`src/rtl/rr_issue_arbiter.sv`:
```
// Round-robin issue arbiter: one FU issue port shared by N_REQ RS entries, registered grant
// with valid/stall handshake, optional FU occupancy and squash. Optional perf counters: ARB_PERF_CNT_EN.
module rr_issue_arbiter #(
    parameter int N_REQ    = 16,
    parameter int IDX_W    = $clog2(N_REQ),
    parameter int BUSY_CYC = 0,
    parameter int BUSY_W   = 3
) (
    input  logic              clock,
    input  logic              reset,
    input  logic              squash,
    input  logic [N_REQ-1:0]  req,
    input  logic              fu_stall,
    output logic [N_REQ-1:0]  gnt,
    output logic              gnt_valid,
    output logic [IDX_W-1:0]  gnt_idx,
    output logic [IDX_W-1:0]  ptr
`ifdef ARB_PERF_CNT_EN
    ,
    output logic [31:0]       perf_acc_cnt,
    output logic [31:0]       perf_stall_cnt
`endif
);

    // state | meaning
    // IDLE  | no grant outstanding, sampling req
    // GRANT | gnt/gnt_idx valid, held until accepted
    // BUSY  | FU occupied after an accept, no grant issued
    typedef enum logic [1:0] {IDLE, GRANT, BUSY} state_e;

    state_e             state_q, state_d;
    logic [N_REQ-1:0]   gnt_q, gnt_d;
    logic               gnt_valid_q, gnt_valid_d;
    logic [IDX_W-1:0]   gnt_idx_q, gnt_idx_d;
    logic [IDX_W-1:0]   ptr_q, ptr_d;
    logic [BUSY_W-1:0]  cnt_q, cnt_d;

    logic               accept;
    logic [IDX_W-1:0]   ptr_acc;
    logic [IDX_W-1:0]   ptr_sel;
    logic [N_REQ-1:0]   cand;
    logic [N_REQ-1:0]   mask;
    logic [N_REQ-1:0]   cand_hi;
    logic [N_REQ-1:0]   win_src;
    logic [IDX_W-1:0]   win_idx;
    logic [N_REQ-1:0]   win_oh;

    assign accept  = gnt_valid_q & ~fu_stall;
    assign ptr_acc = gnt_idx_q - IDX_W'(1);

    // A back-to-back pick in GRANT must already see the pointer the accept is moving to.
    assign ptr_sel = (state_q == GRANT) ? ptr_acc : ptr_q;

    always_comb begin
        cand = '0;
        case (state_q)
            IDLE:    cand = req;
            GRANT:   cand = req & ~gnt_q;
            default: cand = '0;
        endcase
    end

    always_comb begin
        mask    = '0;
        win_idx = '0;
        for (int i = 0; i < N_REQ; i++) begin
            mask[i] = (IDX_W'(i) <= ptr_sel);
        end
        cand_hi = cand & mask;
        win_src = (|cand_hi) ? cand_hi : cand;
        for (int i = 0; i < N_REQ; i++) begin
            if (win_src[i]) win_idx = IDX_W'(i);
        end
        win_oh = {{(N_REQ-1){1'b0}}, 1'b1} << win_idx;
    end

    always_comb begin
        state_d     = state_q;
        gnt_d       = gnt_q;
        gnt_valid_d = gnt_valid_q;
        gnt_idx_d   = gnt_idx_q;
        ptr_d       = ptr_q;
        cnt_d       = cnt_q;
        case (state_q)
            IDLE: begin
                if (|cand) begin
                    gnt_d       = win_oh;
                    gnt_idx_d   = win_idx;
                    gnt_valid_d = 1'b1;
                    state_d     = GRANT;
                end
            end
            GRANT: begin
                if (accept) begin
                    ptr_d       = ptr_acc;
                    gnt_d       = '0;
                    gnt_idx_d   = '0;
                    gnt_valid_d = 1'b0;
                    if (BUSY_CYC == 0) begin
                        if (|cand) begin
                            gnt_d       = win_oh;
                            gnt_idx_d   = win_idx;
                            gnt_valid_d = 1'b1;
                        end else begin
                            state_d = IDLE;
                        end
                    end else begin
                        cnt_d   = BUSY_W'(BUSY_CYC);
                        state_d = BUSY;
                    end
                end
            end
            BUSY: begin
                cnt_d = cnt_q - BUSY_W'(1);
                if (cnt_q <= BUSY_W'(1)) begin
                    cnt_d   = '0;
                    state_d = IDLE;
                end
            end
            default: state_d = IDLE;
        endcase
        // Squash beats a same-cycle accept, so the pointer is left where it was.
        if (squash) begin
            state_d     = IDLE;
            gnt_d       = '0;
            gnt_valid_d = 1'b0;
            gnt_idx_d   = '0;
            cnt_d       = '0;
            ptr_d       = ptr_q;
        end
    end

    always_ff @(posedge clock) begin
        if (reset) begin
            state_q     <= IDLE;
            gnt_q       <= '0;
            gnt_valid_q <= 1'b0;
            gnt_idx_q   <= '0;
            ptr_q       <= IDX_W'(N_REQ - 1);
            cnt_q       <= '0;
        end else begin
            state_q     <= state_d;
            gnt_q       <= gnt_d;
            gnt_valid_q <= gnt_valid_d;
            gnt_idx_q   <= gnt_idx_d;
            ptr_q       <= ptr_d;
            cnt_q       <= cnt_d;
        end
    end

    assign gnt       = gnt_q;
    assign gnt_valid = gnt_valid_q;
    assign gnt_idx   = gnt_idx_q;
    assign ptr       = ptr_q;

`ifdef ARB_PERF_CNT_EN
    logic [31:0] acc_cnt_q, acc_cnt_d;
    logic [31:0] stall_cnt_q, stall_cnt_d;

    always_comb begin
        acc_cnt_d   = acc_cnt_q;
        stall_cnt_d = stall_cnt_q;
        if (accept) acc_cnt_d = acc_cnt_q + 32'd1;
        if (gnt_valid_q & fu_stall) stall_cnt_d = stall_cnt_q + 32'd1;
    end

    always_ff @(posedge clock) begin
        if (reset) begin
            acc_cnt_q   <= '0;
            stall_cnt_q <= '0;
        end else begin
            acc_cnt_q   <= acc_cnt_d;
            stall_cnt_q <= stall_cnt_d;
        end
    end

    assign perf_acc_cnt   = acc_cnt_q;
    assign perf_stall_cnt = stall_cnt_q;
`endif

endmodule
```
`config.mk`:
```
export PLATFORM = ihp-sg13g2
export DESIGN_NAME = rr_issue_arbiter
export DESIGN_NICKNAME = d
export VERILOG_FILES = /design/src/rtl/rr_issue_arbiter.sv
export SDC_FILE = /design/constraint.sdc
export NUM_CORES = 1
export LEC_CHECK = 0
export BUFFER_PORTS_ARGS = -buffer_cell sg13g2_buf_2
export CAP_MARGIN = 10
export CORE_UTILIZATION = 53
export DETAILED_ROUTE_END_ITERATION = 10
export GPL_TIMING_DRIVEN = 0
export PLACE_DENSITY_LB_ADDON = 0.1
export RECOVER_POWER = 100
export SLEW_MARGIN = 30
export SYNTH_ARGS = -nofsm -noshare
export SYNTH_HDL_FRONTEND = slang
export SYNTH_SLANG_ARGS = --single-unit
```
`constraint.sdc`:
```
create_clock -name clock -period 2.7 [get_ports clock]
set_clock_uncertainty 0.1 [all_clocks]
set_input_delay 0 -clock clock [delete_from_list [all_inputs] [get_ports clock]]
set_output_delay 0 -clock clock [all_outputs]
set_load 0.01 [all_outputs]
```
### Word-level counts from Yosys, hierarchy flattened

Index checks and enable logic that the tools add are counted.

| operators by class | value |
|---|---|
| multiplexer cells | 36 |
| order comparisons | 16 |
| shift-type cells | 1 |
| equality and inequality tests | 6 |
| multipliers | 0 |
| bitwise operators | 6 |
| divide/modulo/power cells | 0 |
| reductions and logical operators | 8 |
| add/sub/neg operators | 2 |

Operators with widths:

| kind | number |
|---|---|
| two-way mux 4 bit | 18 |
| two-way mux 16 bit | 4 |
| one-hot mux 16 bit (2 select lines) | 2 |
| bitwise AND 16 bit | 2 |
| less-or-equal comparator 4 bit (first input constant) | 8 |
| OR reduction 16 bit | 2 |
| less-or-equal comparator 3 x 4 -> 1 bit (first input constant) | 4 |
| inverter 16 bit | 1 |
| left shift 1 x 4 -> 16 bit (first input constant) | 1 |
| less-or-equal comparator 2 x 4 -> 1 bit (first input constant) | 2 |
| two-way mux 2 bit | 4 |
| != test 2 bit (second input constant) | 4 |
| one-hot mux 4 bit (2 select lines) | 1 |
| one-hot mux 2 bit (3 select lines) | 1 |
| AND reduction 3 bit | 2 |
| less-or-equal comparator 1 x 4 -> 1 bit (first input constant) | 1 |
| two-way mux 1 bit | 4 |
| AND reduction 4 bit | 1 |
| subtractor 4 x 1 -> 4 bit (second input constant) | 1 |
| less-or-equal comparator 3 x 1 -> 1 bit (second input constant) | 1 |
| two-way mux 3 bit | 1 |
| subtractor 3 x 1 -> 3 bit (second input constant) | 1 |
| equality test 2 x 1 -> 1 bit (second input constant) | 1 |
| equality test 2 bit (second input constant) | 1 |
| 6 further kinds | 7 |

| word-level totals | value |
|---|---|
| memory bits (read-only) | 0 |
| input port bits | 20 |
| memories | 0 |
| word-level logic and storage cells | 81 |
| memory bits (writable) | 0 |
| output and inout port bits | 25 |
| bits in latches | 0 |
| bits in registers | 30 |

### Depth between registers and ports, before layout

Gate-level depths: netlist (run 1).

| logic depth | value |
|---|---|
| word-level depth | 25 |
| gate-level depth with buffers | 14 |
| mapped depth without buffers | 10 |

### Worst setup path before layout (run 1)

Ideal clock, no wire load.

| timing | value |
|---|---|
| path type | register -> register |
| start point | reg gnt_idx_q[0], in the netlist gnt_idx[0] |
| end point | reg gnt_q[0], in the netlist gnt[0] |
| required time | 2477 ps |
| slack | 640 ps |
| arrival | 1837 ps |
| cell stages (with the launch flop) | 12 |
| clock period less this slack | 2060 ps |
| path buffers | 1 |
| cell sequence | dfrbpq_1 > buf_8 > nand2b_1 > mux2_1 > a21o_1 > a221oi_1 > nand3_1 > o21ai_1 > nor4_1 > a221oi_1 > nand3b_1 > o21ai_1 |

| between the ends | value |
|---|---|
| cells in the longest elaborated chain, start to end | 25 |
| elaborated cells between the ends (all ways) | 40 |

RTL lines:

| element | RTL line | source |
|---|---|---|
| from (decl) | 34 | `logic [IDX_W-1:0] gnt_idx_q, gnt_idx_d;` |
| from (signal assigned) | 145 | `gnt_idx_q <= gnt_idx_d;` |
| subtractor 4 x 1 -> 4 bit * | 49 | `assign ptr_acc = gnt_idx_q - IDX_W'(1);` |
| two-way mux 4 bit * | 52 | `assign ptr_sel = (state_q == GRANT) ? ptr_acc : ptr_q;` |
| less-or-equal comparator 1 x 4 -> 1 bit (tied with other cells) | 67 | `mask[i] = (IDX_W'(i) <= ptr_sel);` |
| bitwise AND 16 bit * | 69 | `cand_hi = cand & mask;` |
| OR reduction 16 bit | 70 | `win_src = (\|cand_hi) ? cand_hi : cand;` |
| two-way mux 16 bit * | 70 |  |
| two-way mux 1 bit | 72 | `if (win_src[i]) win_idx = IDX_W'(i);` |
| two-way mux 4 bit (13 in series) | 72 |  |
| two-way mux 4 bit * | 72 |  |
| left shift 1 x 4 -> 16 bit * | 74 | `win_oh = {{(N_REQ-1){1'b0}}, 1'b1} << win_idx;` |
| two-way mux 16 bit | 100 | `if (\|cand) begin` |
| two-way mux 16 bit | 94 | `if (accept) begin` |
| one-hot mux 16 bit (2 select lines) * | 84 | `case (state_q)` |
| to (signal assigned) | 143 | `gnt_q <= gnt_d;` |
| to (decl) | 32 | `logic [N_REQ-1:0] gnt_q, gnt_d;` |

Every way passes the cells marked *; elsewhere a longest branch is shown, timed or not. The select of a mux whose other input is x is not followed.
A chain may end at the register's enable or synchronous reset.

### Worst setup path in the final report (run 1)

| timing | value |
|---|---|
| start point | reg state_q[0] |
| end point | reg gnt_q[9], in the netlist gnt[9] |

| between the ends | value |
|---|---|
| cells in the longest elaborated chain, start to end | 25 |
| elaborated cells between the ends (all ways) | 47 |

RTL lines:

| element | RTL line | source |
|---|---|---|
| from (decl) | 31 | `state_e state_q, state_d;` |
| from (signal assigned) | 142 | `state_q <= state_d;` |
| equality test 2 x 1 -> 1 bit | 52, 56, 84 |  |
| two-way mux 4 bit | 52 |  |
| less-or-equal comparator 1 x 4 -> 1 bit (tied with other cells) | 67 |  |
| bitwise AND 16 bit | 69 |  |
| OR reduction 16 bit | 70 |  |
| two-way mux 16 bit | 70 |  |
| two-way mux 1 bit | 72 |  |
| two-way mux 4 bit (14 in series) | 72 |  |
| left shift 1 x 4 -> 16 bit | 74 |  |
| two-way mux 16 bit | 100 |  |
| two-way mux 16 bit | 94 |  |
| one-hot mux 16 bit (2 select lines) | 84 |  |

Several ways; a longest one is shown, not always the timed one. The select of a mux whose other input is x is not followed.

==> flow_summary_export.csv, run 1 <==
group,metric,value,unit
run_status,status,"finished clean",
global_route,grt_usage,0.0989,
min_path,hold_class,"in -> reg",
placed_design,gp_congestion,0.576,
final_layout,instances_no_fill,465,
clock_tree,numCtsBuffers,5,
power_and_ir_drop,p_int,684,uW
floorplan,placementRows,24,
logic_synthesis,syn_area,4530,sq um
timing,maxSlewHeadroom,0.811,
floorplan,start_util,0.542,
logic_synthesis,ys_types,33,
final_layout,fin_util,0.648,
global_route,grt_max_degree,9,
logic_synthesis,synth_cells,364,
global_route,grt_pass1_wl,17.9,mm
power_and_ir_drop,p_clk_frac,0.175,
critical_path,critPathLaunchType,"flip-flop",
power_and_ir_drop,seqPwrFrac,0.579,
timing,maxSlewViolCount,0,
clock_tree,htree_levels,2,
final_layout,area_growth,19.5,%
timing,period_share,0.948,
clock_tree,cts-root-buf,"buf_4",
floorplan,num_io_pins,45,
timing,drv_fanout,0,
global_route,grt.overflow.total,0,
timing,worst_pin_slew,474,ps
critical_path,worstPathRequired,2670,ps
final_layout,layout.nets,485,
critical_path,crit_arrival,2530,ps
detailed_routing,drtIter0Drc,256,
global_route,grt_pass1_vias,2862,
timing,finalSetupViolCount,0,
power_and_ir_drop,powerDensity,169,nW/um^2
power_and_ir_drop,comb_power_share,0.246,
clock_tree,clkTransAtPathRegs,50,ps
logic_synthesis,synthFlopType,"dfrbpq_1",
power_and_ir_drop,power_switching,230,uW
detailed_routing,via_per_inst,6.30,
logic_synthesis,synth_seq_cells,26,
placed_design,place_area,5210,sq um
placed_design,post-place-ws,-274,ps
final_layout,nFillCells,493,
placed_design,dp_cells,446,
timing,fin_crit,2560,ps
floorplan,dieHeight,127,microns
final_layout,antennaDiodeCount,0,
global_route,grt_antenna_before_repair,0,
timing,timing.setup.tns,0,ps
detailed_routing,post_drt_wl_per_cell,24.9,microns
placed_design,io_buffers,44,
power_and_ir_drop,ir_worst_vdd,1.53,mV
final_layout,drive_gt1_frac,0.103,
clock_tree,cts.sinks,26,
power_and_ir_drop,swShare,0.251,
clock_tree,cts_tree,"done",
logic_synthesis,synth_area_per_cell,12.5,sq um
timing,hold_viol,0,
timing,setup_slack,140,ps
final_layout,mostFrequentLayoutCells,"buf_1 (46), o21ai_1 (41), nand2_1 (38), a21oi_1 (37), inv_1 (28)",
final_layout,final_common_cell,"buf_1",
clock_tree,cts_buffer_depth,2,
job,maxCapViolCount,0,
clock_tree,worstSkewPairLatency,200,ps
critical_path,path_class,"reg -> reg",
detailed_routing,drc_errors,0,
timing,grt_setup_unrepaired,"false",
detailed_routing,drtAntennaViolNets,0,
timing,fmax,391,MHz
final_layout,final_area,5420,sq um
logic_synthesis,ys_seq_area_frac,0.281,
floorplan,dieWidth,127,microns
detailed_routing,num_vias,2928,
placed_design,dpl.hpwl,9.38,mm
floorplan,nWellTaps,0,
power_and_ir_drop,power.leakage,201,nW
logic_synthesis,ys.warnings.count,1,
detailed_routing,first_pass_iters,4,
floorplan,die-area,16300,sq um
detailed_routing,wl,11.6,mm
critical_path,critPathCaptureType,"flip-flop",
critical_path,crit_fanout,8,
floorplan,core-area,8360,sq um
-- through the flow --
step                      power, mW  hold slack [ps]
after floorplan               0.683            -3.25
after global placement        0.742              108
after detailed placement      0.747              111
after CTS                     0.912              133
after global routing          0.955              185
final                         0.914              143
-- final timing paths --
path                                 start       to  slack (ps)  cells past startpoint
worst min register to register      gnt[4]   gnt[4]         200                      2
worst max register to register  state_q[0]   gnt[9]         140                     15
worst max-delay path            state_q[0]   gnt[9]         140                     15
worst min-delay path               req[15]  gnt[15]         140                      5
-- layout make-up --
| type | count | area, sq um | area share |
|---|---|---|---|
| buffer | 15 | 212 | 0.0392 |
| clock buffer | 5 | 72.6 | 0.0134 |
| clock inverter | 2 | 10.9 | 0.00201 |
| inverter | 26 | 142 | 0.0261 |
| multi-input combinational | 296 | 2930 | 0.540 |
| sequential | 26 | 1270 | 0.235 |
| tie | 26 | 189 | 0.0348 |
| timing repair buffer | 69 | 591 | 0.109 |
-- registers in the layout, indices dropped and copies added, names as in the netlist --
signal	flops
gnt	16
gnt_idx	4
gnt_valid	1
ptr	4
state_q	1
-- layer usage --
| metal | wire (microns) | track usage | vias up |
|---|---|---|---|
| Metal3 | 5200 | 0.159 | 138 |
| Metal5 | 44 | 0 | - |
| Metal2 | 5540 | 0.241 | 1300 |
| Metal1 | - | - | 1482 |
| Metal4 | 812 | 0.00501 | 8 |
-- synthesized netlist by cell type, drive strengths merged, types with 11 or more instances --
cell | number | share of area
o21ai | 41 | 0.082
inv | 26 | 0.031
a21o | 20 | 0.056
nand2 | 38 | 0.061
a21oi | 37 | 0.075
nand3 | 11 | 0.022
nand2b | 20 | 0.040
or2 | 12 | 0.024
and2 | 12 | 0.024
nor3 | 11 | 0.024
buf | 15 | 0.048
dfrbpq | 26 | 0.28
nor2 | 27 | 0.045
-- critical path, cell delays in order, from the launching register on --
cell and delay [ps]:
dfrbpq_1 190, buf_8 90, buf_16 70, buf_2 110, buf_1 130, buf_2 140, a21o_2 180, a221oi_1 290
buf_1 130, and3_1 180, a21oi_1 90, a22oi_1 90, nand3b_1 240, and2_1 130, buf_1 130, o21ai_1 140
-- logic make-up after synthesis --
kind of cell / Yosys count / share of synthesized area
simple gates: 174 / 0.353
compound gates: 116 / 0.264
flops: 26 / 0.281
buf+inv: 41 / 0.0788
xor+xnor: 2 / 0.00640
other cells: 1 / 0.00160
mux: 4 / 0.0160
-- power by group through the flow --
stage | clock network (mW) | logic [mW] | registers (mW)
final | 0.160 | 0.225 | 0.529
after global routing | 0.180 | 0.246 | 0.529
after CTS | 0.167 | 0.217 | 0.528
after detailed placement | 0 | 0.211 | 0.536
after global placement | 0 | 0.204 | 0.537
after floorplan | 0 | 0.146 | 0.537
-- what timing repair did --
action / in CTS / in global routing
gates resized for setup: 1 / 7
hold buffers: 3 / 0
setup buffers: 5 / 4
setup endpoints to repair: 14 / 15
pin swaps: 3 / 4
hold endpoints to repair: 10 / 0
Note: power is estimated with default switching activity, not from simulation.
==> run 2: changes to the inputs <==
CORE_ASPECT_RATIO = 0.9   (was unset)
REMOVE_ABC_BUFFERS = 1   (was unset)
==> flow_summary_export.csv, run 2 (same netlist as run 1, synthesis figures left out) <==
group,metric,value,unit
job,maxCapViolCount,0,
timing,finalSetupViolCount,0,
placed_design,gp_congestion,0.557,
detailed_routing,drtAntennaViolNets,0,
floorplan,core-area,8060,sq um
final_layout,mostFrequentLayoutCells,"buf_1 (54), o21ai_1 (41), nand2_1 (37), a21oi_1 (35)",
timing,worst_pin_slew,475,ps
detailed_routing,route.metal3.wl,5.39,mm
power_and_ir_drop,comb_power_share,0.248,
timing,period_share,0.938,
critical_path,worstPathRequired,2670,ps
power_and_ir_drop,power_switching,238,uW
clock_tree,cts-root-buf,"buf_4",
clock_tree,worstSkewPairLatency,210,ps
timing,whs,157,ps
detailed_routing,wl,11.8,mm
global_route,grt_antenna_before_repair,0,
global_route,grt_pass1_wl,18.2,mm
timing,maxSlewHeadroom,0.810,
critical_path,r2r-start,"state_q[0]",
critical_path,path_class,"reg -> reg",
critical_path,r2r_end,"gnt[6]",
global_route,grt_usage,0.0968,
detailed_routing,metal4_length,923,microns
timing,grt_setup_unrepaired,"false",
floorplan,nWellTaps,0,
final_layout,area_growth,17.9,%
placed_design,dpl.hpwl,9.37,mm
floorplan,die-area,16300,sq um
timing,fmax,395,MHz
critical_path,critPathLaunchType,"flip-flop",
power_and_ir_drop,p_int,682,uW
critical_path,crit_fanout,8,
global_route,grt_pass1_vias,2948,
detailed_routing,drtIter0Drc,181,
power_and_ir_drop,ir_worst_vdd,3.87,mV
floorplan,start_util,0.562,
run_status,status,"finished clean",
placed_design,io_buffers,44,
timing,maxSlewViolCount,0,
clock_tree,cts.sinks,26,
final_layout,final_common_cell,"buf_1",
detailed_routing,post_drt_wl_per_cell,25.2,microns
clock_tree,cts_tree,"done",
clock_tree,numCtsBuffers,5,
floorplan,dieWidth,132,microns
power_and_ir_drop,p_clk_frac,0.180,
detailed_routing,via_per_inst,6.46,
power_and_ir_drop,power.leakage,184,nW
critical_path,reg2reg_depth,14,
critical_path,crit_arrival,2500,ps
power_and_ir_drop,powerDensity,172,nW/um^2
critical_path,r2r_slack,170,ps
global_route,grt.overflow.total,0,
final_layout,drive_gt1_frac,0.0962,
clock_tree,clkTransAtPathRegs,50,ps
critical_path,endpoint,"gnt[6]",
clock_tree,cts_buffer_depth,2,
critical_path,cp-startpoint,"state_q[0]",
power_and_ir_drop,seqPwrFrac,0.572,
detailed_routing,first_pass_iters,5,
final_layout,largest_reg_flops,16,
clock_tree,htree_levels,2,
min_path,hold_class,"in -> reg",
final_layout,fin_util,0.663,
detailed_routing,drc_errors,0,
timing,hold_viol,0,
detailed_routing,num_vias,3024,
floorplan,num_io_pins,45,
global_route,grt_max_degree,9,
timing,fin_crit,2530,ps
detailed_routing,wl_metal2,5.43,mm
power_and_ir_drop,swShare,0.259,
floorplan,dieHeight,123,microns
floorplan,placementRows,22,
final_layout,antennaDiodeCount,0,
timing,drv_fanout,0,
critical_path,critPathCaptureType,"flip-flop",
final_layout,layout.nets,488,
[run 2: cell types whose count changed in the layout (fill, tap and decap cells not counted), sizes merged]
cell,delta
buf,+3
[run 2: power groups by stage]
| stage | logic [mW] | clock network [mW] | registers, mW |
|---|---|---|---|
| floorplan | 0.126 | 0 | 0.543 |
| global placement | 0.180 | 0 | 0.547 |
| detailed placement | 0.201 | 0 | 0.534 |
| CTS | 0.217 | 0.168 | 0.526 |
| global route | 0.249 | 0.182 | 0.526 |
| finish | 0.229 | 0.166 | 0.526 |
[run 2: worst min-delay path by stage]
stage / startpoint / cells after the start / endpoint / slack, ps
2_1_floorplan: reset / 1 / ptr[0] / -3
3_3_place_gp: reset / 2 / ptr[0] / 110
3_5_place_dp: reset / 2 / ptr[0] / 110
4_1_cts: req[1] / 5 / state_q[0] / 130
5_1_grt: req[15] / 5 / gnt[15] / 210
6_report: req[15] / 5 / gnt[15] / 160
[run 2: final cells by class]
type | count | area, sq um
multi-input combinational | 296 | 2940
fill | 475 | 2720
sequential | 26 | 1270
timing repair buffer | 87 | 724
tie | 26 | 189
inverter | 26 | 142
clock buffer | 5 | 72.6
clock inverter | 2 | 10.9
[run 2: metal layers]
layer   part of all wire  vias up  global-route usage
Metal3              0.46      177               0.161
Metal4             0.078       10             0.00368
Metal1                 -     1488                   -
Metal5            0.0051        -                   0
Metal2              0.46     1349               0.231
[run 2: what timing repair did]
action                                  in CTS  in global routing
gates resized for setup                      3                  9
hold buffers                                 3                  0
pin swaps                                    3                  5
endpoints found under the hold margin        9                  0
endpoints found under the setup margin      16                 16
setup buffers                               10                 10
[run 2: worst max-delay path: stages (launching register included)]
cell      delay, ps
dfrbpq_1        200
buf_1           180
buf_2           180
inv_1           120
buf_2           160
a221oi_1        170
nor3_1          100
a221oi_1        100
buf_1           140
and4_1          230
a21oi_1          90
or4_1           200
a22oi_1         180
a21oi_2         150
o21ai_1         110
[run 2: stage by stage]
stage                     std cells  area [sq um]  setup slack [ps]  power (mW)  setup TNS (ps)
after floorplan                 374          4500               307       0.669               0
after global placement          418          4900              -587       0.727           -9390
after detailed placement        438          5040              -292       0.736           -3160
after CTS                       458          5300              51.5       0.911               0
after global routing            468          5350              2.23       0.957               0
final                           468          5350               168       0.921               0
==> run 3: changes to the inputs <==
CORE_ASPECT_RATIO = 0.75   (was 0.9)
CTS_BUF_LIST = sg13g2_buf_2   (was unset)
==> flow_summary_export.csv, run 3 (same netlist as run 1, synthesis figures left out) <==
group,metric,value,unit
detailed_routing,first_pass_iters,4,
floorplan,dieWidth,142,microns
floorplan,core-area,8020,sq um
placed_design,dp_cells,437,
final_layout,area_growth,17.2,%
power_and_ir_drop,p_clk_frac,0.149,
timing,period_share,0.988,
floorplan,nWellTaps,0,
detailed_routing,drtAntennaViolNets,0,
power_and_ir_drop,p_int,648,uW
timing,maxSlewViolCount,0,
detailed_routing,drc_errors,0,
critical_path,crit_arrival,2640,ps
floorplan,dieHeight,115,microns
min_path,hold_class,"in -> reg",
timing,drv_fanout,0,
clock_tree,cts_tree,"done",
detailed_routing,drtIter0Drc,283,
floorplan,placementRows,20,
detailed_routing,wl,12.2,mm
power_and_ir_drop,power.leakage,182,nW
final_layout,instances_no_fill,466,
power_and_ir_drop,comb_power_share,0.263,
critical_path,worstPathRequired,2670,ps
placed_design,gp_congestion,0.504,
critical_path,path_class,"reg -> reg",
timing,whs,122,ps
min_path,holdPathStages,5,
job,maxCapViolCount,0,
final_layout,mostFrequentLayoutCells,"buf_1 (50), o21ai_1 (41), nand2_1 (38), a21oi_1 (37), buf_2 (34)",
global_route,grt_max_degree,9,
final_layout,final_common_cell,"buf_1",
clock_tree,cts_buffer_depth,2,
final_layout,layout.nets,486,
global_route,grt_antenna_before_repair,0,
min_path,min_to,"state_q[0]",
critical_path,crit_fanout,8,
power_and_ir_drop,seqPwrFrac,0.588,
run_status,status,"finished clean",
power_and_ir_drop,power,889,uW
floorplan,num_io_pins,45,
floorplan,start_util,0.565,
global_route,grt_pass1_wl,18.6,mm
critical_path,r2r_slack,30,ps
power_and_ir_drop,powerDensity,167,nW/um^2
floorplan,die-area,16300,sq um
detailed_routing,via_per_inst,6.53,
clock_tree,cts-root-buf,"buf_2",
global_route,grt_usage,0.103,
power_and_ir_drop,ir_worst_vdd,3.05,mV
clock_tree,cts.sinks,26,
timing,hold_viol,0,
final_layout,fin_util,0.663,
clock_tree,htree_levels,2,
detailed_routing,post_drt_wl_per_cell,26.2,microns
detailed_routing,num_vias,3042,
timing,worst_pin_slew,495,ps
timing,fin_crit,2670,ps
min_path,min_from,"req[1]",
final_layout,drive_gt1_frac,0.101,
clock_tree,worstSkewPairLatency,220,ps
power_and_ir_drop,power_switching,241,uW
global_route,grt_pass1_vias,2926,
timing,setup_slack,33.2,ps
timing,maxSlewHeadroom,0.803,
clock_tree,numCtsBuffers,5,
critical_path,r2r_end,"gnt_idx[1]",
final_layout,antennaDiodeCount,0,
placed_design,post-place-ws,-555,ps
critical_path,critPathCaptureType,"flip-flop",
timing,finalSetupViolCount,0,
critical_path,critPathLaunchType,"flip-flop",
clock_tree,clkTransAtPathRegs,80,ps
placed_design,io_buffers,44,
timing,fmax,375,MHz
critical_path,reg2reg_depth,16,
power_and_ir_drop,swShare,0.271,
global_route,grt.overflow.total,0,
critical_path,r2r-start,"state_q[0]",
placed_design,dpl.hpwl,9.79,mm
final_layout,largest_reg_flops,16,
## run 3: cell types whose count changed in the layout (fill, tap and decap cells not counted), sizes merged
| cell | before | now |
|---|---|---|
| buf | 89 | 87 |
## run 3: per-layer routing
metal | vias to the layer above | global-route usage | wire (microns)
Metal3 | 158 | 0.175 | 5740
Metal2 | 1389 | 0.241 | 5580
Metal1 | 1484 | - | -
Metal5 | - | 0.000890 | 103
Metal4 | 11 | 0.00148 | 788
## run 3: power groups by stage
stage | Combinational (mW) | Sequential, mW | Clock [mW]
CTS | 0.217 | 0.523 | 0.134
global placement | 0.181 | 0.547 | 0
detailed placement | 0.203 | 0.535 | 0
floorplan | 0.126 | 0.543 | 0
finish | 0.234 | 0.523 | 0.132
global route | 0.253 | 0.522 | 0.149
## run 3: per-stage QoR
step | instance area (sq um) | setup TNS, ps
after global placement | 4900 | -9600
after floorplan | 4500 | 0
after CTS | 5280 | 0
final | 5310 | 0
after global routing | 5310 | -175
after detailed placement | 5040 | -6670
## run 3: worst max-delay path: stages (launching register included)
cell and delay, ps:
dfrbpq_2 230, buf_4 130, buf_2 110, buf_1 170
nor2b_1 100, and2_1 90, a21o_1 150, a221oi_1 190
buf_2 130, buf_1 70, and4_1 200, a21oi_1 90
or4_1 200, a221oi_1 260, buf_1 130, nor2_1 40
nor3_1 130
## run 3: worst max path at each step
stage,start,to,slack [ps],cells past startpoint
2_1_floorplan,state_q[0],gnt[0],310,10
3_3_place_gp,state_q[0],gnt_idx[1],-590,10
3_5_place_dp,state_q[0],gnt_idx[1],-560,14
4_1_cts,state_q[0],gnt[0],1,16
5_1_grt,state_q[0],gnt_idx[1],-40,17
6_report,state_q[0],gnt_idx[1],30,16
## run 3: area by class of cell
| type | instances | area (sq um) |
|---|---|---|
| Clock buffer | 5 | 45.4 |
| Fill cell | 472 | 2710 |
| Multi-Input combinational cell | 296 | 2930 |
| Clock inverter | 2 | 10.9 |
| Tie cell | 26 | 189 |
| Sequential cell | 26 | 1280 |
| Timing Repair Buffer | 85 | 719 |
| Inverter | 26 | 143 |
## run 3: repair_timing
action,CTS,global route
pin swaps,5,4
setup endpoints to repair,20,19
resized for setup,6,11
hold endpoints to repair,11,0
hold buffers,3,0
setup buffers,12,7
